This design was run with modified .lib files in place of the original ASAP7 PDK's. Gate delays, capacitances and power were changed (see the excerpt below), so these are not the results of the original ASAP7. The PDK's .lef, .gds and wire RC files are unchanged.

<file path="config.mk">
export PLATFORM = asap7
export DESIGN_NAME = pipeline_stall_controller_flat
export DESIGN_NICKNAME = d
export VERILOG_FILES = /design/src/rtl/pipeline_stall_controller_pkg.sv /design/src/rtl/pipeline_stall_controller_if.sv /design/src/rtl/pipeline_stall_controller_stall_perf_counters.sv /design/src/rtl/pipeline_stall_controller.sv /design/src/flat_wrapper.sv
export SDC_FILE = /design/constraint.sdc
export NUM_CORES = 1
export LEC_CHECK = 0
export BUFFER_PORTS_ARGS = -buffer_cell BUFx2_ASAP7_75t_R
export CORE_MARGIN = 3
export CORE_UTILIZATION = 40
export CORNER = TC
export CTS_CLUSTER_SIZE = 10
export DETAILED_ROUTE_END_ITERATION = 10
export MAX_ROUTING_LAYER = M5
export PLACE_DENSITY = 0.8
export SYNTH_ARGS = -nofsm -noshare
export SYNTH_HDL_FRONTEND = slang
export SYNTH_SLANG_ARGS = --single-unit
export TC_NLDM_LIB_FILES = /design/modified/asap7sc7p5t_AO_RVT_TT_nldm_211120.lib /design/modified/asap7sc7p5t_INVBUF_RVT_TT_nldm_220122.lib /design/modified/asap7sc7p5t_OA_RVT_TT_nldm_211120.lib /design/modified/asap7sc7p5t_SIMPLE_RVT_TT_nldm_211120.lib /design/modified/asap7sc7p5t_SEQ_RVT_TT_nldm_220123.lib
</file>
<file path="constraint.sdc">
# times in ps, capacitances in fF
create_clock -name clk -period 450 [get_ports clk]
set_input_delay 0 -clock clk [delete_from_list [all_inputs] [get_ports clk]]
set_output_delay 0 -clock clk [all_outputs]
set_load 5 [all_outputs]
</file>
<file path="src/rtl/pipeline_stall_controller_pkg.sv">
// ============================================================================
//  pipe_ctrl_pkg
//  Shared state encoding, control-bundle type and constants for the pipeline
//  stall controller.
//  Rev 1.0 - initial release
// ============================================================================
`default_nettype none

package pipe_ctrl_pkg;

    localparam int          CTRL_STATE_W = 2;
    localparam logic [31:0] NOP_INSTR    = 32'h0000_0013;

    typedef enum logic [CTRL_STATE_W-1:0] {
        ST_RUN      = 2'd0,
        ST_MD_WAIT  = 2'd1,
        ST_MEM_HOLD = 2'd2
    } ctrl_state_e;

    // Per-stage control bundle driven by the sequencer every cycle
    typedef struct packed {
        logic pc_we;
        logic if_id_we;
        logic id_ex_we;
        logic ex_ma_we;
        logic ma_wb_we;
        logic if_id_flush;
        logic id_ex_flush;
        logic ex_ma_bubble;
        logic muldiv_go;
    } ctrl_out_t;

    localparam ctrl_out_t CTRL_PASS   = '{pc_we: 1'b1, if_id_we: 1'b1, id_ex_we: 1'b1,
                                          ex_ma_we: 1'b1, ma_wb_we: 1'b1,
                                          if_id_flush: 1'b0, id_ex_flush: 1'b0,
                                          ex_ma_bubble: 1'b0, muldiv_go: 1'b0};
    localparam ctrl_out_t CTRL_FREEZE = '0;

    localparam int PERF_NUM   = 4;
    localparam int PERF_LOAD  = 0;
    localparam int PERF_MD    = 1;
    localparam int PERF_MEM   = 2;
    localparam int PERF_FLUSH = 3;

endpackage : pipe_ctrl_pkg

`default_nettype wire

</file>
<file path="src/rtl/pipeline_stall_controller_if.sv">
// ============================================================================
//  pipeline_stall_controller_if
//  Stall request inputs and per-stage enable/flush outputs of the controller.
//  Rev 1.0 - initial release
// ============================================================================
`default_nettype none

interface pipeline_stall_controller_if;

    logic load_use_stall;
    logic muldiv_start;
    logic muldiv_done;
    logic dmem_busy;
    logic branch_taken_ex;

    logic pc_we;
    logic if_id_we;
    logic id_ex_we;
    logic ex_ma_we;
    logic ma_wb_we;
    logic if_id_flush;
    logic id_ex_flush;
    logic ex_ma_bubble;
    logic muldiv_go;

    modport master (
        output load_use_stall, muldiv_start, muldiv_done, dmem_busy, branch_taken_ex,
        input  pc_we, if_id_we, id_ex_we, ex_ma_we, ma_wb_we,
        input  if_id_flush, id_ex_flush, ex_ma_bubble, muldiv_go
    );

    modport slave (
        input  load_use_stall, muldiv_start, muldiv_done, dmem_busy, branch_taken_ex,
        output pc_we, if_id_we, id_ex_we, ex_ma_we, ma_wb_we,
        output if_id_flush, id_ex_flush, ex_ma_bubble, muldiv_go
    );

endinterface : pipeline_stall_controller_if

`default_nettype wire

</file>
<file path="src/rtl/pipeline_stall_controller_stall_perf_counters.sv">
// ============================================================================
//  stall_perf_counters
//  Bank of saturating event counters, one increment strobe per counter.
//  Only built when STALL_PERF_CNT_EN is defined.
//  Rev 1.0 - initial release
// ============================================================================
`default_nettype none

`ifdef STALL_PERF_CNT_EN
module stall_perf_counters #(
    parameter int CNT_W = 32,
    parameter int NUM   = 4
) (
    input  logic                      clk,
    input  logic                      rst_n,
    input  logic [NUM-1:0]            i_inc,
    output logic [NUM-1:0][CNT_W-1:0] o_cnt
);

    for (genvar gi = 0; gi < NUM; gi++) begin : g_cnt
        logic [CNT_W-1:0] r_cnt;

        always_ff @(posedge clk) begin
            if (!rst_n) begin
                r_cnt <= '0;
            end else if (i_inc[gi] && (r_cnt != {CNT_W{1'b1}})) begin
                r_cnt <= r_cnt + 1'b1;
            end
        end

        assign o_cnt[gi] = r_cnt;
    end

endmodule : stall_perf_counters
`endif

`default_nettype wire

</file>
<file path="src/rtl/pipeline_stall_controller.sv">
// ============================================================================
//  pipeline_stall_controller
//  Priority-resolved enables/flushes/bubbles for the 5-stage RV32IM pipeline.
//  Optional perf counters: define STALL_PERF_CNT_EN.
//  Rev 1.0 - initial release
// ============================================================================
`default_nettype none

module pipeline_stall_controller
    import pipe_ctrl_pkg::*;
#(
    parameter int MD_TIMEOUT = 64,
    parameter int MD_CNT_W   = 7,
    parameter int PERF_CNT_W = 32
) (
    input  logic                        clk,
    input  logic                        rst_n,
    pipeline_stall_controller_if.slave  bus,
    output logic                        md_timeout_err,
    output logic [CTRL_STATE_W-1:0]     ctrl_state,
    output logic [PERF_CNT_W-1:0]       perf_load_stalls,
    output logic [PERF_CNT_W-1:0]       perf_md_stalls,
    output logic [PERF_CNT_W-1:0]       perf_mem_stalls,
    output logic [PERF_CNT_W-1:0]       perf_flushes
);

    ctrl_state_e         r_state;
    ctrl_state_e         w_state_nxt;
    ctrl_state_e         w_eff_state;
    logic                r_ret_md;
    logic                w_ret_md_nxt;
    logic [MD_CNT_W-1:0] r_md_cnt;
    logic [MD_CNT_W-1:0] w_md_cnt_nxt;
    logic                r_done_pend;
    logic                w_done_pend_nxt;
    logic                r_timeout_err;
    logic                w_timeout_err_nxt;
    logic                w_md_done;
    logic                w_md_expired;
    ctrl_out_t           w_ctrl;
    logic [PERF_NUM-1:0] w_perf_inc;

    // MEM_HOLD's first free cycle behaves exactly like the state it returns to
    always_comb begin
        w_eff_state = r_state;
        if (r_state == ST_MEM_HOLD) begin
            w_eff_state = r_ret_md ? ST_MD_WAIT : ST_RUN;
        end
    end

    assign w_md_done    = bus.muldiv_done | r_done_pend;
    assign w_md_expired = (r_md_cnt == MD_CNT_W'(MD_TIMEOUT));

    always_comb begin
        w_ctrl            = CTRL_PASS;
        w_state_nxt       = r_state;
        w_ret_md_nxt      = r_ret_md;
        w_md_cnt_nxt      = r_md_cnt;
        w_done_pend_nxt   = 1'b0;
        w_timeout_err_nxt = r_timeout_err;
        w_perf_inc        = '0;

        if (!rst_n) begin
            w_ctrl = CTRL_PASS;
        end else if (bus.dmem_busy) begin
            w_ctrl                 = CTRL_FREEZE;
            w_state_nxt            = ST_MEM_HOLD;
            w_ret_md_nxt           = (w_eff_state == ST_MD_WAIT);
            w_done_pend_nxt        = (w_eff_state == ST_MD_WAIT) & w_md_done;
            w_perf_inc[PERF_MEM]   = 1'b1;
        end else begin
            case (w_eff_state)
                ST_MD_WAIT: begin
                    w_perf_inc[PERF_MD] = 1'b1;
                    if (w_md_done || w_md_expired) begin
                        // Result (or abort) is captured into EX/MA this cycle
                        w_state_nxt  = ST_RUN;
                        w_md_cnt_nxt = '0;
                        if (!w_md_done) begin
                            w_timeout_err_nxt = 1'b1;
                        end
                    end else begin
                        w_ctrl.pc_we        = 1'b0;
                        w_ctrl.if_id_we     = 1'b0;
                        w_ctrl.id_ex_we     = 1'b0;
                        w_ctrl.ex_ma_bubble = 1'b1;
                        w_state_nxt         = ST_MD_WAIT;
                        w_md_cnt_nxt        = r_md_cnt + 1'b1;
                    end
                end
                default: begin
                    w_state_nxt = ST_RUN;
                    if (bus.muldiv_start) begin
                        w_ctrl.muldiv_go    = 1'b1;
                        w_ctrl.pc_we        = 1'b0;
                        w_ctrl.if_id_we     = 1'b0;
                        w_ctrl.id_ex_we     = 1'b0;
                        w_ctrl.ex_ma_bubble = 1'b1;
                        w_state_nxt         = ST_MD_WAIT;
                        w_md_cnt_nxt        = MD_CNT_W'(1);
                    end else if (bus.branch_taken_ex) begin
                        w_ctrl.if_id_flush     = 1'b1;
                        w_ctrl.id_ex_flush     = 1'b1;
                        w_perf_inc[PERF_FLUSH] = 1'b1;
                    end else if (bus.load_use_stall) begin
                        w_ctrl.pc_we          = 1'b0;
                        w_ctrl.if_id_we       = 1'b0;
                        w_ctrl.id_ex_flush    = 1'b1;
                        w_perf_inc[PERF_LOAD] = 1'b1;
                    end
                end
            endcase
        end
    end

    always_ff @(posedge clk) begin
        if (!rst_n) begin
            r_state       <= ST_RUN;
            r_ret_md      <= 1'b0;
            r_md_cnt      <= '0;
            r_done_pend   <= 1'b0;
            r_timeout_err <= 1'b0;
        end else begin
            r_state       <= w_state_nxt;
            r_ret_md      <= w_ret_md_nxt;
            r_md_cnt      <= w_md_cnt_nxt;
            r_done_pend   <= w_done_pend_nxt;
            r_timeout_err <= w_timeout_err_nxt;
        end
    end

    assign bus.pc_we        = w_ctrl.pc_we;
    assign bus.if_id_we     = w_ctrl.if_id_we;
    assign bus.id_ex_we     = w_ctrl.id_ex_we;
    assign bus.ex_ma_we     = w_ctrl.ex_ma_we;
    assign bus.ma_wb_we     = w_ctrl.ma_wb_we;
    assign bus.if_id_flush  = w_ctrl.if_id_flush;
    assign bus.id_ex_flush  = w_ctrl.id_ex_flush;
    assign bus.ex_ma_bubble = w_ctrl.ex_ma_bubble;
    assign bus.muldiv_go    = w_ctrl.muldiv_go;

    assign md_timeout_err = r_timeout_err;
    assign ctrl_state     = r_state;

`ifdef STALL_PERF_CNT_EN
    logic [PERF_NUM-1:0][PERF_CNT_W-1:0] w_perf_cnt;

    stall_perf_counters #(
        .CNT_W (PERF_CNT_W),
        .NUM   (PERF_NUM)
    ) u_perf (
        .clk   (clk),
        .rst_n (rst_n),
        .i_inc (w_perf_inc),
        .o_cnt (w_perf_cnt)
    );

    assign perf_load_stalls = w_perf_cnt[PERF_LOAD];
    assign perf_md_stalls   = w_perf_cnt[PERF_MD];
    assign perf_mem_stalls  = w_perf_cnt[PERF_MEM];
    assign perf_flushes     = w_perf_cnt[PERF_FLUSH];
`else
    logic w_unused_perf;
    assign w_unused_perf    = ^w_perf_inc;
    assign perf_load_stalls = '0;
    assign perf_md_stalls   = '0;
    assign perf_mem_stalls  = '0;
    assign perf_flushes     = '0;
`endif

endmodule : pipeline_stall_controller

`default_nettype wire

</file>
<file path="src/flat_wrapper.sv">
// flat-port wrapper written by rule: the top's interface ports become plain ports
module pipeline_stall_controller_flat import pipe_ctrl_pkg::*;
#(
    parameter int MD_TIMEOUT = 64,
    parameter int MD_CNT_W   = 7,
    parameter int PERF_CNT_W = 32
)
  (clk, rst_n, md_timeout_err, ctrl_state, perf_load_stalls, perf_md_stalls, perf_mem_stalls, perf_flushes, bus_load_use_stall, bus_muldiv_start, bus_muldiv_done, bus_dmem_busy, bus_branch_taken_ex, bus_pc_we, bus_if_id_we, bus_id_ex_we, bus_ex_ma_we, bus_ma_wb_we, bus_if_id_flush, bus_id_ex_flush, bus_ex_ma_bubble, bus_muldiv_go);
  pipeline_stall_controller_if bus_i ();
  input  logic clk;
  input  logic rst_n;
  output logic md_timeout_err;
  output logic [CTRL_STATE_W-1:0] ctrl_state;
  output logic [PERF_CNT_W-1:0] perf_load_stalls;
  output logic [PERF_CNT_W-1:0] perf_md_stalls;
  output logic [PERF_CNT_W-1:0] perf_mem_stalls;
  output logic [PERF_CNT_W-1:0] perf_flushes;
  input wire logic [$bits(bus_i.load_use_stall)-1:0] bus_load_use_stall;
  input wire logic [$bits(bus_i.muldiv_start)-1:0] bus_muldiv_start;
  input wire logic [$bits(bus_i.muldiv_done)-1:0] bus_muldiv_done;
  input wire logic [$bits(bus_i.dmem_busy)-1:0] bus_dmem_busy;
  input wire logic [$bits(bus_i.branch_taken_ex)-1:0] bus_branch_taken_ex;
  output wire logic [$bits(bus_i.pc_we)-1:0] bus_pc_we;
  output wire logic [$bits(bus_i.if_id_we)-1:0] bus_if_id_we;
  output wire logic [$bits(bus_i.id_ex_we)-1:0] bus_id_ex_we;
  output wire logic [$bits(bus_i.ex_ma_we)-1:0] bus_ex_ma_we;
  output wire logic [$bits(bus_i.ma_wb_we)-1:0] bus_ma_wb_we;
  output wire logic [$bits(bus_i.if_id_flush)-1:0] bus_if_id_flush;
  output wire logic [$bits(bus_i.id_ex_flush)-1:0] bus_id_ex_flush;
  output wire logic [$bits(bus_i.ex_ma_bubble)-1:0] bus_ex_ma_bubble;
  output wire logic [$bits(bus_i.muldiv_go)-1:0] bus_muldiv_go;
  assign bus_i.load_use_stall = bus_load_use_stall;
  assign bus_i.muldiv_start = bus_muldiv_start;
  assign bus_i.muldiv_done = bus_muldiv_done;
  assign bus_i.dmem_busy = bus_dmem_busy;
  assign bus_i.branch_taken_ex = bus_branch_taken_ex;
  assign bus_pc_we = bus_i.pc_we;
  assign bus_if_id_we = bus_i.if_id_we;
  assign bus_id_ex_we = bus_i.id_ex_we;
  assign bus_ex_ma_we = bus_i.ex_ma_we;
  assign bus_ma_wb_we = bus_i.ma_wb_we;
  assign bus_if_id_flush = bus_i.if_id_flush;
  assign bus_id_ex_flush = bus_i.id_ex_flush;
  assign bus_ex_ma_bubble = bus_i.ex_ma_bubble;
  assign bus_muldiv_go = bus_i.muldiv_go;
  pipeline_stall_controller #(.MD_TIMEOUT(MD_TIMEOUT), .MD_CNT_W(MD_CNT_W), .PERF_CNT_W(PERF_CNT_W)) u_core (.clk(clk), .rst_n(rst_n), .bus(bus_i), .md_timeout_err(md_timeout_err), .ctrl_state(ctrl_state), .perf_load_stalls(perf_load_stalls), .perf_md_stalls(perf_md_stalls), .perf_mem_stalls(perf_mem_stalls), .perf_flushes(perf_flushes));
endmodule
</file>
<file path="asap7_excerpts/config.mk">
# Some lines of asap7/config.mk
# A value set with ?= is a default, which the design's own settings replace.
export DONT_USE_CELLS          = *x1p*_ASAP7* *xp*_ASAP7*
export DONT_USE_CELLS          += SDF* ICG*
export IO_PLACER_H             ?= M4
export IO_PLACER_V             ?= M5
export PLACE_DENSITY ?= 0.60
export MIN_ROUTING_LAYER       ?= M2
export MIN_CLK_ROUTING_LAYER   ?= M4
export MAX_ROUTING_LAYER       ?= M7
</file>
<file path="asap7_excerpts/tech.lef">
# Some lines of asap7/lef/asap7_tech_1x_201209.lef
LAYER M1
  TYPE ROUTING ;
  DIRECTION VERTICAL ;
  PITCH 0.036 ;
  WIDTH 0.018 ;
END M1
LAYER M2
  TYPE ROUTING ;
  DIRECTION HORIZONTAL ;
  WIDTH 0.018 ;
  PITCH 0.045 0.036 ;
END M2
LAYER M3
  TYPE ROUTING ;
  DIRECTION VERTICAL ;
  PITCH 0.036 ;
  WIDTH 0.018 ;
END M3
LAYER M4
  TYPE ROUTING ;
  DIRECTION HORIZONTAL ;
  PITCH 0.048 ;
  WIDTH 0.024 ;
END M4
LAYER M5
  TYPE ROUTING ;
  DIRECTION VERTICAL ;
  PITCH 0.048 ;
  WIDTH 0.024 ;
END M5
LAYER M6
  TYPE ROUTING ;
  DIRECTION HORIZONTAL ;
  PITCH 0.064 ;
  WIDTH 0.032 ;
END M6
LAYER M7
  TYPE ROUTING ;
  DIRECTION VERTICAL ;
  PITCH 0.064 ;
  WIDTH 0.032 ;
  TYPE ROUTING ;
  DIRECTION VERTICAL ;
END M7
# Some lines of asap7/lef/asap7sc7p5t_28_R_1x_220121a.lef
SITE asap7sc7p5t
  CLASS CORE ;
  SIZE 0.054 BY 0.270 ;
END asap7sc7p5t
</file>
<file path="asap7_excerpts/setRC.tcl">
# Some lines of asap7/setRC.tcl
# kohm/um and fF/um, for estimates until the routed wires are extracted.
set_layer_rc -layer M2 -resistance 4.62311E-02 -capacitance 1.84542E-01
set_layer_rc -layer M3 -resistance 3.63251E-02 -capacitance 1.53955E-01
set_layer_rc -layer M4 -resistance 2.03083E-02 -capacitance 1.89434E-01
set_layer_rc -layer M5 -resistance 1.93005E-02 -capacitance 1.71593E-01
set_layer_rc -layer M6 -resistance 1.18619E-02 -capacitance 1.76146E-01
set_layer_rc -layer M7 -resistance 1.25311E-02 -capacitance 1.47030E-01
set_wire_rc -signal -resistance 3.23151E-02 -capacitance 1.73323E-01
set_wire_rc -clock -resistance 5.13971E-02 -capacitance 1.44549E-01
</file>
<file path="asap7_excerpts/modified/cells.lib">
/* Modified .lib (not the original ASAP7 values) */
/* An excerpt, not the whole library; the values are the modified ones that the flow read. Cells:
   for some kinds of gate, the type with the most instances after synthesis of the first run. Some
   cells of the worst setup path after layout of the first run are included. Delay tables are given
   for some arcs of that path, cut to the rows and columns near its slews and loads. The other
   tables are samples, cut to their first index points. Units and nominal conditions, the same in
   each file, are given once. Everything else is left out. */
/* /design/modified/asap7sc7p5t_AO_RVT_TT_nldm_211120.lib (modified) */
library (asap7sc7p5t_AO_RVT_TT_nldm_211120) {
  delay_model : table_lookup;
  capacitive_load_unit (1,ff);
  leakage_power_unit : "1pW";
  time_unit : "1ps";
  voltage_unit : "1V";
  nom_voltage : 0.7;
  lu_table_template (delay_template_7x7_x1) {
    variable_1 : input_net_transition;
    variable_2 : total_output_net_capacitance;
  }
  cell (AOI21x1_ASAP7_75t_R) {
    area : 0.11664;
    leakage_power () {
      value : 176.473;
    }
    pin (Y) {
      direction : output;
      function : "(!A1 * !B) + (!A2 * !B)";
      timing () {
        related_pin : "A1";
        timing_sense : negative_unate;
        timing_type : combinational;
        cell_rise (delay_template_7x7_x1) {
          index_1 ("5, 10, 20");
          index_2 ("0.36, 0.72");
          values ( \
            "10.28, 12.2025", \
            "11.8491, 13.7534", \
            "14.1904, 16.4827" \
          );
        }
      }
    }
    pin (A1) {
      direction : input;
      capacitance : 0.789889;
      rise_capacitance : 0.780169;
      fall_capacitance : 0.789889;
    }
    pin (A2) {
      direction : input;
      capacitance : 0.683935;
      rise_capacitance : 0.683935;
      fall_capacitance : 0.68335;
    }
    pin (B) {
      direction : input;
      capacitance : 0.805403;
      rise_capacitance : 0.805403;
      fall_capacitance : 0.804004;
    }
  }
}
/* /design/modified/asap7sc7p5t_INVBUF_RVT_TT_nldm_220122.lib (modified) */
library (asap7sc7p5t_INVBUF_RVT_TT_nldm_211120) {
  lu_table_template (delay_template_7x7_x1) {
    variable_1 : input_net_transition;
    variable_2 : total_output_net_capacitance;
  }
  power_lut_template (power_template_7x7_x1) {
    variable_1 : input_transition_time;
    variable_2 : total_output_net_capacitance;
  }
  cell (BUFx2_ASAP7_75t_R) {
    area : 0.0729;
    leakage_power () {
      value : 103.684;
    }
    pin (Y) {
      direction : output;
      function : "A";
      timing () {
        related_pin : "A";
        timing_sense : positive_unate;
        timing_type : combinational;
        cell_rise (delay_template_7x7_x1) {
          index_1 ("10, 20, 40");
          index_2 ("2.88, 5.76");
          values ( \
            "37.7796, 48.2475", \
            "43.3755, 53.6097", \
            "52.768, 63.1089" \
          );
        }
      }
      internal_power () {
        related_pin : "A";
        rise_power (power_template_7x7_x1) {
          index_1 ("5, 10, 20");
          index_2 ("1.44, 2.88, 5.76");
          values ( \
            "0.187696, 0.196672, 0.204778", \
            "0.18376, 0.191991, 0.201169", \
            "0.175566, 0.18082, 0.186714" \
          );
        }
      }
    }
    pin (A) {
      direction : input;
      capacitance : 0.416738;
      rise_capacitance : 0.416738;
      fall_capacitance : 0.416699;
    }
  }
  cell (INVx1_ASAP7_75t_R) {
    area : 0.04374;
    leakage_power () {
      value : 51.1588;
    }
    pin (Y) {
      direction : output;
      function : "!A";
      timing () {
        related_pin : "A";
        timing_sense : negative_unate;
        timing_type : combinational;
        cell_rise (delay_template_7x7_x1) {
          index_1 ("5, 10, 20");
          index_2 ("0.72, 1.44");
          values ( \
            "8.35765, 11.9079", \
            "10.5262, 14.0552", \
            "14.0278, 18.475" \
          );
        }
      }
    }
    pin (A) {
      direction : input;
      capacitance : 0.458747;
      rise_capacitance : 0.458747;
      fall_capacitance : 0.458539;
    }
  }
}
/* /design/modified/asap7sc7p5t_OA_RVT_TT_nldm_211120.lib (modified) */
library (asap7sc7p5t_OA_RVT_TT_nldm_211120) {
  lu_table_template (delay_template_7x7_x1) {
    variable_1 : input_net_transition;
    variable_2 : total_output_net_capacitance;
  }
  cell (OA211x2_ASAP7_75t_R) {
    area : 0.11664;
    leakage_power () {
      value : 141.017;
    }
    pin (Y) {
      direction : output;
      function : "(A1 * B * C) + (A2 * B * C)";
    }
    pin (A1) {
      direction : input;
      capacitance : 0.463687;
      rise_capacitance : 0.458967;
      fall_capacitance : 0.463687;
    }
    pin (A2) {
      direction : input;
      capacitance : 0.491063;
      rise_capacitance : 0.490818;
      fall_capacitance : 0.491063;
    }
    pin (B) {
      direction : input;
      capacitance : 0.374121;
      rise_capacitance : 0.374121;
      fall_capacitance : 0.368172;
    }
    pin (C) {
      direction : input;
      capacitance : 0.384231;
      rise_capacitance : 0.384231;
      fall_capacitance : 0.376063;
    }
  }
  cell (OA21x2_ASAP7_75t_R) {
    area : 0.10206;
    pin (Y) {
      direction : output;
      function : "(A1 * B) + (A2 * B)";
      timing () {
        related_pin : "A2";
        timing_sense : positive_unate;
        timing_type : combinational;
        cell_rise (delay_template_7x7_x1) {
          index_1 ("20, 40");
          index_2 ("2.88, 5.76");
          values ( \
            "44.9107, 54.8226", \
            "53.3771, 63.3627" \
          );
        }
      }
    }
    pin (A1) {
      direction : input;
      capacitance : 0.52695;
      rise_capacitance : 0.519788;
      fall_capacitance : 0.52695;
    }
    pin (A2) {
      direction : input;
      capacitance : 0.555646;
      rise_capacitance : 0.554728;
      fall_capacitance : 0.555646;
    }
    pin (B) {
      direction : input;
      capacitance : 0.544021;
      rise_capacitance : 0.544021;
      fall_capacitance : 0.536855;
    }
  }
}
/* /design/modified/asap7sc7p5t_SIMPLE_RVT_TT_nldm_211120.lib (modified) */
library (asap7sc7p5t_SIMPLE_RVT_TT_nldm_211120) {
  lu_table_template (delay_template_7x7_x1) {
    variable_1 : input_net_transition;
    variable_2 : total_output_net_capacitance;
  }
  power_lut_template (power_template_7x7_x1) {
    variable_1 : input_transition_time;
    variable_2 : total_output_net_capacitance;
  }
  cell (AND3x1_ASAP7_75t_R) {
    area : 0.08748;
    leakage_power () {
      value : 100.76;
    }
    pin (Y) {
      direction : output;
      function : "(A * B * C)";
      timing () {
        related_pin : "C";
        timing_sense : positive_unate;
        timing_type : combinational;
        cell_rise (delay_template_7x7_x1) {
          index_1 ("20, 40");
          index_2 ("0.72, 1.44, 2.88");
          values ( \
            "42.9591, 49.1177, 59.7528", \
            "47.7472, 54.057, 64.8518" \
          );
        }
      }
      internal_power () {
        related_pin : "C";
        rise_power (power_template_7x7_x1) {
          index_1 ("5, 10");
          index_2 ("0.72, 1.44, 2.88");
          values ( \
            "0.103842, 0.108372, 0.11324", \
            "0.100427, 0.104749, 0.109647" \
          );
        }
      }
    }
    pin (A) {
      direction : input;
      capacitance : 0.583857;
      rise_capacitance : 0.583211;
      fall_capacitance : 0.583857;
    }
    pin (B) {
      direction : input;
      capacitance : 0.547485;
      rise_capacitance : 0.547485;
      fall_capacitance : 0.53569;
    }
    pin (C) {
      direction : input;
      capacitance : 0.546767;
      rise_capacitance : 0.546767;
      fall_capacitance : 0.533884;
    }
  }
  cell (NAND2x1_ASAP7_75t_R) {
    area : 0.08748;
    leakage_power () {
      value : 120.431;
    }
    pin (Y) {
      direction : output;
      function : "(!A) + (!B)";
    }
    pin (A) {
      direction : input;
      capacitance : 0.693128;
      rise_capacitance : 0.693128;
      fall_capacitance : 0.66778;
    }
    pin (B) {
      direction : input;
      capacitance : 0.693232;
      rise_capacitance : 0.69219;
      fall_capacitance : 0.693232;
    }
  }
  cell (NAND3x1_ASAP7_75t_R) {
    area : 0.16038;
    pin (Y) {
      direction : output;
      function : "(!A) + (!B) + (!C)";
      timing () {
        related_pin : "C";
        timing_sense : negative_unate;
        timing_type : combinational;
        cell_rise (delay_template_7x7_x1) {
          index_1 ("40, 80");
          index_2 ("0.72, 1.44");
          values ( \
            "30.8833, 34.9255", \
            "42.6866, 48.1771" \
          );
        }
      }
    }
    pin (A) {
      direction : input;
      capacitance : 0.905506;
      rise_capacitance : 0.904743;
      fall_capacitance : 0.905506;
    }
    pin (B) {
      direction : input;
      capacitance : 0.882231;
      rise_capacitance : 0.882231;
      fall_capacitance : 0.845019;
    }
    pin (C) {
      direction : input;
      capacitance : 0.8456;
      rise_capacitance : 0.8456;
      fall_capacitance : 0.804874;
    }
  }
  cell (NOR3x1_ASAP7_75t_R) {
    area : 0.16038;
    leakage_power () {
      value : 123.666;
    }
    pin (Y) {
      direction : output;
      function : "(!A * !B * !C)";
      timing () {
        related_pin : "A";
        timing_sense : negative_unate;
        timing_type : combinational;
        cell_rise (delay_template_7x7_x1) {
          index_1 ("5, 10, 20");
          index_2 ("0.72, 1.44, 2.88");
          values ( \
            "13.1952, 17.4976, 25.8548", \
            "15.1345, 19.5562, 27.8513", \
            "18.5859, 23.6709, 32.0014" \
          );
        }
      }
    }
    pin (A) {
      direction : input;
      capacitance : 0.973722;
      rise_capacitance : 0.973722;
      fall_capacitance : 0.971442;
    }
    pin (B) {
      direction : input;
      capacitance : 0.945875;
      rise_capacitance : 0.907958;
      fall_capacitance : 0.945875;
    }
    pin (C) {
      direction : input;
      capacitance : 0.914048;
      rise_capacitance : 0.872127;
      fall_capacitance : 0.914048;
    }
  }
  cell (OR3x1_ASAP7_75t_R) {
    area : 0.08748;
    leakage_power () {
      value : 144.228;
    }
    pin (Y) {
      direction : output;
      function : "(A) + (B) + (C)";
    }
    pin (A) {
      direction : input;
      capacitance : 0.591509;
      rise_capacitance : 0.591509;
      fall_capacitance : 0.589412;
    }
    pin (B) {
      direction : input;
      capacitance : 0.553062;
      rise_capacitance : 0.541743;
      fall_capacitance : 0.553062;
    }
    pin (C) {
      direction : input;
      capacitance : 0.553348;
      rise_capacitance : 0.540973;
      fall_capacitance : 0.553348;
    }
  }
  cell (OR5x1_ASAP7_75t_R) {
    area : 0.11664;
    pin (Y) {
      direction : output;
      function : "(A) + (B) + (C) + (D) + (E)";
      timing () {
        related_pin : "E";
        timing_sense : positive_unate;
        timing_type : combinational;
        cell_rise (delay_template_7x7_x1) {
          index_1 ("20, 40");
          index_2 ("1.44, 2.88");
          values ( \
            "28.5791, 34.8729", \
            "35.0084, 41.2494" \
          );
        }
      }
    }
    pin (A) {
      direction : input;
      capacitance : 0.516661;
      rise_capacitance : 0.516661;
      fall_capacitance : 0.515297;
    }
    pin (B) {
      direction : input;
      capacitance : 0.469667;
      rise_capacitance : 0.458156;
      fall_capacitance : 0.469667;
    }
    pin (C) {
      direction : input;
      capacitance : 0.468006;
      rise_capacitance : 0.456165;
      fall_capacitance : 0.468006;
    }
    pin (D) {
      direction : input;
      capacitance : 0.468636;
      rise_capacitance : 0.457041;
      fall_capacitance : 0.468636;
    }
    pin (E) {
      direction : input;
      capacitance : 0.505944;
      rise_capacitance : 0.493509;
      fall_capacitance : 0.505944;
    }
  }
  cell (TIELOx1_ASAP7_75t_R) {
    area : 0.04374;
    leakage_power () {
      value : 2.33438;
    }
    pin (L) {
      direction : output;
      function : "0";
    }
  }
}
/* /design/modified/asap7sc7p5t_SEQ_RVT_TT_nldm_220123.lib (modified) */
library (asap7sc7p5t_SEQ_RVT_TT_nldm_220123) {
  lu_table_template (delay_template_7x7) {
    variable_1 : input_net_transition;
    variable_2 : total_output_net_capacitance;
  }
  power_lut_template (passive_power_template_7x1) {
    variable_1 : input_transition_time;
  }
  cell (DFFHQNx1_ASAP7_75t_R) {
    area : 0.2916;
    leakage_power () {
      value : 236.629;
    }
    pin (QN) {
      direction : output;
      function : "IQN";
      timing () {
        related_pin : "CLK";
        timing_sense : non_unate;
        timing_type : rising_edge;
        cell_fall (delay_template_7x7) {
          index_1 ("20, 40");
          index_2 ("1.44, 2.88, 5.76, 11.52");
          values ( \
            "81.2335, 93.3733, 111.521, 141.646", \
            "89.4526, 101.59, 119.74, 149.888" \
          );
        }
      }
    }
    pin (CLK) {
      direction : input;
      capacitance : 0.43201;
      rise_capacitance : 0.431765;
      fall_capacitance : 0.43201;
      internal_power () {
        when : "(!D * !QN)";
        fall_power (passive_power_template_7x1) {
          index_1 ("5, 10");
          values ( \
            "0.803372, 0.798567" \
          );
        }
      }
    }
    pin (D) {
      direction : input;
      capacitance : 0.508528;
      rise_capacitance : 0.508528;
      fall_capacitance : 0.505692;
    }
    ff (IQN,IQNN) {
      clocked_on : "CLK";
      next_state : "!D";
    }
  }
}
</file>
Results with the modified .lib:
# The excerpt's cells in the synthesized netlist of the first run
synth_cells_by_type:
  columns: ["cell_type", "n", "total_area_um2"]
  rows:
  - ["BUFx2", 133, 9.696]
  - ["DFFHQNx1", 12, 3.499]
  - ["INVx1", 11, 0.481]
  - ["AND3x1", 9, 0.787]
  - ["NAND2x1", 7, 0.612]
  - ["OA211x2", 6, 0.700]
  - ["AOI21x1", 5, 0.583]
  - ["OA21x2", 5, 0.510]
  - ["OR3x1", 3, 0.262]
  - ["NAND3x1", 1, 0.160]
  - ["NOR3x1", 1, 0.160]
  - ["OR5x1", 1, 0.117]
  - ["TIELOx1", 1, 0.044]
  - ["other types (11)", 26, 2.785]
  - ["all cells", 221, 20.397]

# Worst setup path after layout of the first run, arc by arc
# Loads are pin plus wire capacitance. Wire resistance can move a delay away from a plain table lookup.
layout_path_start:
  path_type: "register to output"
  launch_clock_arrival_ps: 70.8
layout_path_arcs:
  columns: ["cell_type", "arc", "edge_in_out", "input_wire_delay_ps", "input_transition_ps", "fanout", "load_fF", "arc_delay_ps"]
  rows:
  - ["DFFHQNx1", "CLK -> QN", "rise -> fall", 0.0, 34.1, 4, 3.64, 103.9]
  - ["NAND3x1", "C -> Y", "fall -> rise", 0.3, 59.6, 1, 0.70, 36.5]
  - ["OR5x1", "E -> Y", "rise -> rise", 0.1, 34.2, 3, 2.06, 35.7]
  - ["AND3x1", "C -> Y", "rise -> rise", 0.2, 24.0, 1, 0.68, 43.5]
  - ["OA21x2", "A2 -> Y", "rise -> rise", 0.0, 21.5, 4, 2.97, 45.7]
  - ["AND3x1", "C -> Y", "rise -> rise", 0.2, 30.1, 1, 0.50, 43.5]
  - ["BUFx2", "A -> Y", "rise -> rise", 0.0, 19.7, 1, 5.38, 51.6]
layout_path_end:
  t_arrival_ps: 432.9
  required_time_ps: 450.0
  path_slack_ps: 17.1

Results with the modified .lib:
==> impl_metrics.yaml, run 1 <==
cells_and_area:
  area_growth_syn_to_layout_pct: -6.50
  fin_nets: 247
  diodes: 0
  utilization_pct: 39.9
  fillers: 259
  regArea_um2: 3.50
  drive_gt1_share_pct: 21.0
  multiInputGateArea_um2: 5.89
  final_cells: 288
floorplan:
  pin_count: 147
  start_util_pct: 42.7
  design.core.area_um2: 47.7
  die_width_um: 13.1
  die-area_um2: 173
  die_h_um: 13.1
  rows: 25
cts:
  cts_buffers: 3
  clk_pin_slew_ps: 35
  cts_max_level: 1
  cts_resized: 0
  clock_path_buffers: 2
  cts_sinks: 12
  clk_latency_ps: 71
  cts_tree: "done"
  cts_root_buf: "BUFx2"
outcome:
  status: "finished, final reports clean"
setup_path:
  worstPathCellList: "NAND3x1 -> OR5x1 -> AND3x1 -> OA21x2 -> AND3x1 -> BUFx2"
  critPathSlowestCell: "DFFHQNx1"
  crit_path_frequent_cell: "AND3x1"
  crit_arrival_ps: 433
  worst_setup_path_end_kind: "primary output"
  critPathRequiredTime_ps: 450
  criticalPathCategory: "reg2out"
  crit_path_max_fanout: 4
  cp_slowest_stage_delay_ps: 104
  worst_setup_path_start_kind: "register"
drt:
  drt.antenna.violating_nets: 0
  drt_iter0_markers: 34
  vias: 1321
  routed_wl_um: 676
  remaining_drc_errors: 0
  wire_per_inst_um: 2.35
  drtPass1Iterations: 4
  vias_per_cell: 4.59
synth:
  dominantRegCellSynth: "DFFHQNx1"
  yosys_warnings: 1
  yosysTopAreaCell: "BUFx2"
  async_reset_ff_share_pct: 0
  mappedNetlistArea_um2: 20.4
  ys_ff_latch: 12
  synthDistinctLibCells: 24
  ys_top_cells_by_area: "BUFx2, DFFHQNx1, AND3x1"
  synth_top_area_share_pct: 47.5
  synth_cells: 221
  synthTopCellsByCount: "BUFx2, DFFHQNx1, INVx1"
  seq_area_frac_synth_pct: 17.2
  yosysMostFrequentCell: "BUFx2"
  syn_area_per_cell_um2: 0.0923
timing:
  hold_viol: 0
  finalMaxSlewViolations: 0
  setup-violations-final: 0
  period_share_pct: 96.2
  grt_setup_unrepaired: "false"
  worstMarginPinSlew_ps: 80.8
  hold_ws_ps: 12.8
  max_freq_mhz: 2310
  slew_headroom_pct: 74.8
  fin_crit_ps: 433
  fin_worst_skew_ps: 3.82
  tns_ps: 0
placement:
  port_buffers: 18
  place.gp.congestion: 0.517
  place_inst: 277
  hpwlAfterDp_um: 633
global_routing:
  grt_pass1_vias: 1250
  track_usage_pct: 5.71
  gr-total-overflow: 0
  grt_pass1_wl_um: 906
  grt_max_degree: 9
run:
  cap_violations: 0
hold_path:
  hold_class: "in2reg"
power:
  power_density_mw_per_mm2: 6100
  leakagePower_uw: 0.0118
  power_uw: 116
  vdd_drop_max_mv: 0.825
==> where the power goes <==
| group | switching, uW | total (uW) | internal, uW |
|---|---|---|---|
| sequential | 0.814 | 45.8 | 45.0 |
| clock | 9.37 | 16.7 | 7.31 |
| combinational | 46.7 | 53.8 | 7.09 |
| total | 56.8 | 116 | 59.4 |
==> routing by layer <==
metal / vias to the layer above / wire length, um / track usage [%]
M7: - / 0 / -
M6: 0 / 0 / -
M5: 0 / 74 / 2.95
M4: 78 / 190 / 6.27
M3: 194 / 255 / 7.31
M2: 577 / 155 / 5.75
M1: 472 / - / -
==> cell type report <==
class | count | share of cell area (%)
Multi-Input combinational cell | 58 | 30.9
Tie cell | 128 | 29.4
Sequential cell | 12 | 18.3
Timing Repair Buffer | 26 | 10.1
Tap cell | 50 | 7.65
Inverter | 11 | 2.52
Clock buffer | 3 | 1.15
==> worst max-delay path, delay by kind of cell, from the launching register on <==
kind	cells	cell delay, ps
AO/OA/AOI/OAI	1	46
buffers and inverters	1	52
AND/OR/NAND/NOR	4	159
flip-flops	1	104
==> registers in the layout (all words and copies together) (netlist names) <==
name                   cells
u_core.r_ret_md            1
u_core.ctrl_state          2
u_core.r_done_pend         1
u_core.md_timeout_err      1
u_core.r_md_cnt            7
==> timing repair <==
| action | in CTS | in global routing |
|---|---|---|
| endpoints found under the setup margin | 0 | 2 |
| hold buffers | 5 | 1 |
| setup buffers | 0 | 2 |
| hold endpoints to repair | 5 | 1 |
==> stage by stage <==
step,worst slack [ps],area [um^2]
4_1_cts,5.32,18.8
2_1_floorplan,62.3,26.0
6_report,17.1,19.1
5_1_grt,2.98,19.1
3_5_place_dp,94.4,18.2
3_3_place_gp,95.8,18.2
==> kinds of logic after synthesis <==
kind of cell	after synthesis	share of synthesized area (%)
DFF	12	17.2
and+or+nand+nor	33	15.5
AOI/OAI and AO/OA	25	13.4
buffers and inverters	150	53.8
other	1	0.214
==> path summary, 6_finish.rpt <==
kind | slack, ps | end | from | depth (start not counted)
max | 17 | bus_ex_ma_bubble | u_core.r_md_cnt[4]$_SDFFE_PN0P_ | 6
min | 13 | u_core.ctrl_state[0]$_SDFF_PP0_ | bus_muldiv_start | 4
max reg2reg | 101 | u_core.r_md_cnt[5]$_SDFFE_PN0P_ | u_core.ctrl_state[1]$_SDFF_PN0_ | 4
min reg2reg | 103 | u_core.md_timeout_err$_SDFFE_PN0P_ | u_core.md_timeout_err$_SDFFE_PN0P_ | 2
==> cells in the final DEF, fill, tap and decap left out, types with 2 or more instances in the layout <==
cell type and instances:
TIELOx1 128, BUFx2 27, DFFHQNx1 12, INVx1 11, AND3x1 9, NAND2x1 7
OA211x2 6, AOI21x1 5, OA21x2 5, OAI21x1 5, AND2x2 4, AO21x1 4
OR3x1 3, OR2x2 2, AND3x2 2, BUFx3 2
No activity file was read; power rests on OpenSTA's default activity.
==> inputs of run 2 (changes only) <==
--- a/config.mk
+++ b/config.mk
@@ -11,7 +11,6 @@
 export CORNER = TC
 export CTS_CLUSTER_SIZE = 10
 export DETAILED_ROUTE_END_ITERATION = 10
-export MAX_ROUTING_LAYER = M5
 export PLACE_DENSITY = 0.8
 export SYNTH_ARGS = -nofsm -noshare
 export SYNTH_HDL_FRONTEND = slang
Results with the modified .lib:
==> impl_metrics.yaml, run 2 (synthesized netlist as in run 1, its figures left out) <==
outcome:
  status: "finished, final reports clean"
timing:
  slew_headroom_pct: 75.8
  worstMarginPinSlew_ps: 77.6
  fin_crit_ps: 436
  max_freq_mhz: 2290
  finalMaxSlewViolations: 0
  tns_ps: 0
  period_share_pct: 96.9
  fin_worst_skew_ps: 4.17
  setup-violations-final: 0
  hold_viol: 0
  grt_setup_unrepaired: "false"
drt:
  drtPass1Iterations: 3
  routed_wl_um: 673
  m2_length_um: 127
  remaining_drc_errors: 0
  wl_m4_um: 213
  routed-wl-m3_um: 224
  vias_per_cell: 4.49
  drt.antenna.violating_nets: 0
  wire_per_inst_um: 2.34
  drt_iter0_markers: 23
  vias: 1292
setup_path:
  critPathRequiredTime_ps: 450
  criticalPathCategory: "reg2out"
  worst_setup_path_start_kind: "register"
  worst_setup_path_end_kind: "primary output"
  crit_arrival_ps: 436
  crit_path_max_fanout: 4
floorplan:
  die_width_um: 13.1
  start_util_pct: 42.7
  rows: 25
  pin_count: 147
  design.core.area_um2: 47.7
  die_h_um: 13.1
  die-area_um2: 173
power:
  leakagePower_uw: 0.0118
  combPwrFrac_pct: 45.4
  p_sw_uw: 58.5
  p_int_uw: 59.8
  swShare_pct: 49.4
  power_density_mw_per_mm2: 6210
  clockPowerShare_pct: 15.9
  p_seq_share_pct: 38.7
  vdd_drop_max_mv: 0.759
cells_and_area:
  regMostFlops: "u_core.r_md_cnt"
  area_growth_syn_to_layout_pct: -6.57
  final_common_cell: "TIELOx1"
  fillers: 264
  utilization_pct: 39.9
  largest_reg_flops: 7
  final_cell_mix: "TIELOx1, BUFx2, DFFHQNx1"
  fin_nets: 246
  drive_gt1_share_pct: 21.0
  diodes: 0
cts:
  cts_tree: "done"
  clk_pin_slew_ps: 41
  cts_root_buf: "BUFx2"
  cts_sinks: 12
  cts_max_level: 1
  clock_path_buffers: 2
  cts_resized: 0
  clk_latency_ps: 73
  cts_buffers: 3
global_routing:
  grt_pass1_vias: 1306
  grt_pass1_wl_um: 904
  grt_max_degree: 9
  track_usage_pct: 4.43
  gr-total-overflow: 0
placement:
  place.gp.congestion: 0.479
  port_buffers: 18
  hpwlAfterDp_um: 635
hold_path:
  hold_class: "in2reg"
run:
  cap_violations: 0
run 2: timing repair:
item | 4_1_cts | 5_1_grt
setup buffers | 1 | 1
hold endpoints to repair | 6 | 0
hold buffers | 5 | 0
setup endpoints to repair | 1 | 1
run 2: layout make-up:
type	count	area [um^2]	share of cell area, %
Clock buffer	3	0.219	1.15
Timing Repair Buffer	25	1.85	9.72
Sequential cell	12	3.50	18.4
Inverter	11	0.481	2.52
Clock inverter	1	0.0583	0.306
Multi-Input combinational cell	58	5.89	30.9
Tie cell	128	5.60	29.4
Tap cell	50	1.46	7.65
run 2: per-stage QoR:
stage / std cells / instance area (um^2) / setup WS, ps / hold WS, ps / total power (uW)
after floorplan: 348 / 26.0 / 62.3 / 8.67 / 114
after global placement: 277 / 18.2 / 95.8 / 48.9 / 98.1
after detailed placement: 277 / 18.2 / 92.4 / 48.9 / 98.1
after CTS: 287 / 19.0 / 8.72 / 7.24 / 116
after global routing: 288 / 19.1 / 0.0410 / 10.2 / 122
final: 288 / 19.1 / 13.9 / 9.96 / 118
run 2: final timing paths:
| check | start | to | slack, ps | cells after the start |
|---|---|---|---|---|
| worst max-delay path | u_core.r_md_cnt[4]$_SDFFE_PN0P_ | bus_ex_ma_bubble | 14 | 6 |
| worst min-delay path | bus_muldiv_start | u_core.ctrl_state[0]$_SDFF_PP0_ | 10 | 4 |
| worst max register to register | u_core.ctrl_state[1]$_SDFF_PN0_ | u_core.r_md_cnt[5]$_SDFFE_PN0P_ | 101 | 4 |
| worst min register to register | u_core.md_timeout_err$_SDFFE_PN0P_ | u_core.md_timeout_err$_SDFFE_PN0P_ | 103 | 2 |
run 2: layer usage:
metal | up-vias | share of wire, % | track usage (%)
M4 | 79 | 32 | 7.49
M3 | 166 | 33 | 6.53
M7 | - | 0 | 0
M2 | 576 | 19 | 4.61
M6 | 0 | 0 | 0
M1 | 471 | - | -
M5 | 0 | 16 | 4.25
run 2: power by group through the flow:
stage               logic (uW)  registers [uW]  clock network, uW
floorplan                 67.0            47.5                  0
CTS                       51.1            45.8               18.9
global route              56.4            45.8               19.7
finish                    53.8            45.8               18.8
detailed placement        50.2            47.9                  0
global placement          50.2            47.9                  0
run 2: worst max-delay path, stage by stage (launching register included):
cell and delay, ps:
DFFHQNx1 106, NAND3x1 36, OR5x1 35, AND3x1 43, OA21x2 46, AND3x1 43, BUFx2 52
==> inputs of run 3 (changes only) <==
--- a/config.mk
+++ b/config.mk
@@ -5,9 +5,10 @@
 export SDC_FILE = /design/constraint.sdc
 export NUM_CORES = 1
 export LEC_CHECK = 0
+export ABC_AREA = 1
 export BUFFER_PORTS_ARGS = -buffer_cell BUFx2_ASAP7_75t_R
 export CORE_MARGIN = 3
-export CORE_UTILIZATION = 40
+export CORE_UTILIZATION = 41
 export CORNER = TC
 export CTS_CLUSTER_SIZE = 10
 export DETAILED_ROUTE_END_ITERATION = 10
Results with the modified .lib:
==> impl_metrics.yaml, run 3 <==
timing:
  slew_headroom_pct: 63.4
  hold_viol: 0
  finalWorstSetupSlack_ps: 48.6
  worstMarginPinSlew_ps: 117
  period_share_pct: 89.2
  tns_ps: 0
  finalMaxSlewViolations: 0
  setup-violations-final: 0
  fin_crit_ps: 401
  grt_setup_unrepaired: "false"
  fin_worst_skew_ps: 4.10
  max_freq_mhz: 2490
cells_and_area:
  fillers: 267
  fin_nets: 264
  regMostFlops: "u_core.r_md_cnt"
  diodes: 0
  area_growth_syn_to_layout_pct: -3.04
  stdcell_area_um2: 20.9
  final_cell_mix: "TIELOx1, BUFx2, NAND2x1"
  final_common_cell: "TIELOx1"
  drive_gt1_share_pct: 18.0
  largest_reg_flops: 7
power:
  power_density_mw_per_mm2: 5740
  power_uw: 120
  leakagePower_uw: 0.0131
  vdd_drop_max_mv: 1.24
setup_path:
  criticalPathCategory: "reg2out"
  crit_path_frequent_cell: "NAND2x1"
  crit_path_max_fanout: 5
  worstPathCellList: "NAND2x1 -> NOR2x1 -> AOI21x1 -> NAND2x2 -> NAND2x1 -> AND2x2 -> BUFx2"
  worst_setup_path_end_kind: "primary output"
  worst_setup_path_start_kind: "register"
  path_buf_inv: 1
  critPathSlowestCell: "DFFHQNx1"
  cp_slowest_stage_delay_ps: 108
  r2r_slack_ps: 124
  crit_arrival_ps: 401
  crit_family: "simple AND/OR/NAND/NOR gates"
  critPathRequiredTime_ps: 450
synth:
  ys_top_cells_by_area: "BUFx2, DFFHQNx1, NAND2x1"
  synthDistinctLibCells: 25
  synthTopCellsByCount: "BUFx2, NAND2x1, INVx1"
  yosys_warnings: 1
  dominantRegCellSynth: "DFFHQNx1"
  yosysMostFrequentCell: "BUFx2"
  seq_area_frac_synth_pct: 16.2
  synth_top_area_share_pct: 44.2
  ys_ff_latch: 12
  yosysTopAreaCell: "BUFx2"
  synth_cells: 233
  mappedNetlistArea_um2: 21.6
  syn_area_per_cell_um2: 0.0927
  async_reset_ff_share_pct: 0
drt:
  drt.antenna.violating_nets: 0
  routed_wl_um: 665
  drtPass1Iterations: 2
  vias_per_cell: 4.25
  wire_per_inst_um: 2.17
  drt_iter0_markers: 19
  vias: 1302
  remaining_drc_errors: 0
cts:
  clk_pin_slew_ps: 38
  clock_path_buffers: 2
  clk_latency_ps: 72
  cts_root_buf: "BUFx2"
  cts_sinks: 12
  cts_tree: "done"
  cts_buffers: 3
  cts_max_level: 1
  cts_resized: 0
placement:
  place_ws_ps: 126
  hpwlAfterDp_um: 640
  placedInstanceArea_um2: 20.2
  place.gp.congestion: 0.476
  port_buffers: 18
global_routing:
  grt_use_m2_pct: 4.76
  gr-total-overflow: 0
  globalRoutem4Util_pct: 7.01
  grt_pass1_wl_um: 905
  grt_pass1_vias: 1363
  busiest_layer: "M3"
  track_usage_pct: 4.37
  grtUsagem3_pct: 7.16
  grt_max_degree: 12
floorplan:
  rows: 25
  die_h_um: 13.3
  design.core.area_um2: 48.5
  die-area_um2: 176
  die_width_um: 13.3
  pin_count: 147
  start_util_pct: 44.5
hold_path:
  hold_class: "in2reg"
outcome:
  status: "finished, final reports clean"
run:
  cap_violations: 0
==> run 3: cell types whose count changed in the layout (fill, tap and decap cells not counted), moves of 3 or more <==
cell and delta:
OA21x2 -3, AO21x1 -3, AND3x1 -6, NOR2x1 +6, INVx2 +3, AOI21x1 +8, OAI21x1 -3, NAND3x1 +3
XOR2x2 +3, NAND2x1 +14, NAND2x2 +3, OA211x2 -6, INVx1 +5
==> run 3: cell type report <==
class / count / area [um^2] / share of cell area [%]
clock inverter: 1 / 0.0583 / 0.279
sequential: 12 / 3.50 / 16.7
inverter: 20 / 0.948 / 4.53
tie: 128 / 5.60 / 26.7
tap: 50 / 1.46 / 6.96
timing repair buffer: 24 / 1.75 / 8.36
multi-input combinational: 68 / 7.41 / 35.4
clock buffer: 3 / 0.219 / 1.04
==> run 3: worst paths after layout <==
| check | startpoint | to | cells after the start |
|---|---|---|---|
| worst min register to register | u_core.md_timeout_err$_SDFFE_PN0P_ | u_core.md_timeout_err$_SDFFE_PN0P_ | 1 |
| worst min-delay path | rst_n | u_core.r_md_cnt[2]$_SDFFE_PN0P_ | 4 |
| worst max register to register | u_core.ctrl_state[0]$_SDFF_PP0_ | u_core.r_md_cnt[1]$_SDFFE_PN0P_ | 8 |
| worst max-delay path | u_core.r_md_cnt[0]$_SDFFE_PN0P_ | bus_ex_ma_bubble | 7 |
==> run 3: routing by layer <==
metal  vias up  wire (um)
M1         495          -
M7           -          0
M5           0         94
M3         161        245
M6           0          0
M4          77        198
M2         569        127
==> run 3: repair_timing <==
| item | 4_1_cts | 5_1_grt |
|---|---|---|
| endpoints found under the hold margin | 10 | 0 |
| hold buffers | 6 | 0 |
| setup buffers | 0 | 0 |
==> run 3: cells by family (layout without fill, tap and decap cells) <==
logic type,after synthesis,in the layout,synth area share [%]
AO/OA/AOI/OAI,19,19,9.99
buffers and inverters,152,48,49.3
flip-flops,12,12,16.2
other,1,128,0.203
AND/OR/NAND/NOR,45,45,21.3
XOR/XNOR,4,4,2.97
==> run 3: stage by stage <==
step | utilization (%) | hold slack, ps | std cells
floorplan | - | 11.3 | 360
finish | 43.2 | 4.68 | 306
global route | 43.2 | 4.62 | 306
CTS | 43.2 | 2.31 | 306
detailed placement | 41.7 | 59.5 | 296
global placement | 41.7 | 58.8 | 296
==> run 3: tightest hold or removal path: stages <==
cell	delay (ps)
BUFx2	25
BUFx2	39
INVx2	24
AOI21x1	15
==> run 3: power by group <==
| group | switching (uW) | internal [uW] | total [uW] |
|---|---|---|---|
| clock | 10.2 | 7.88 | 18.1 |
| combinational | 48.6 | 7.38 | 56.0 |
| sequential | 0.893 | 45.2 | 46.1 |
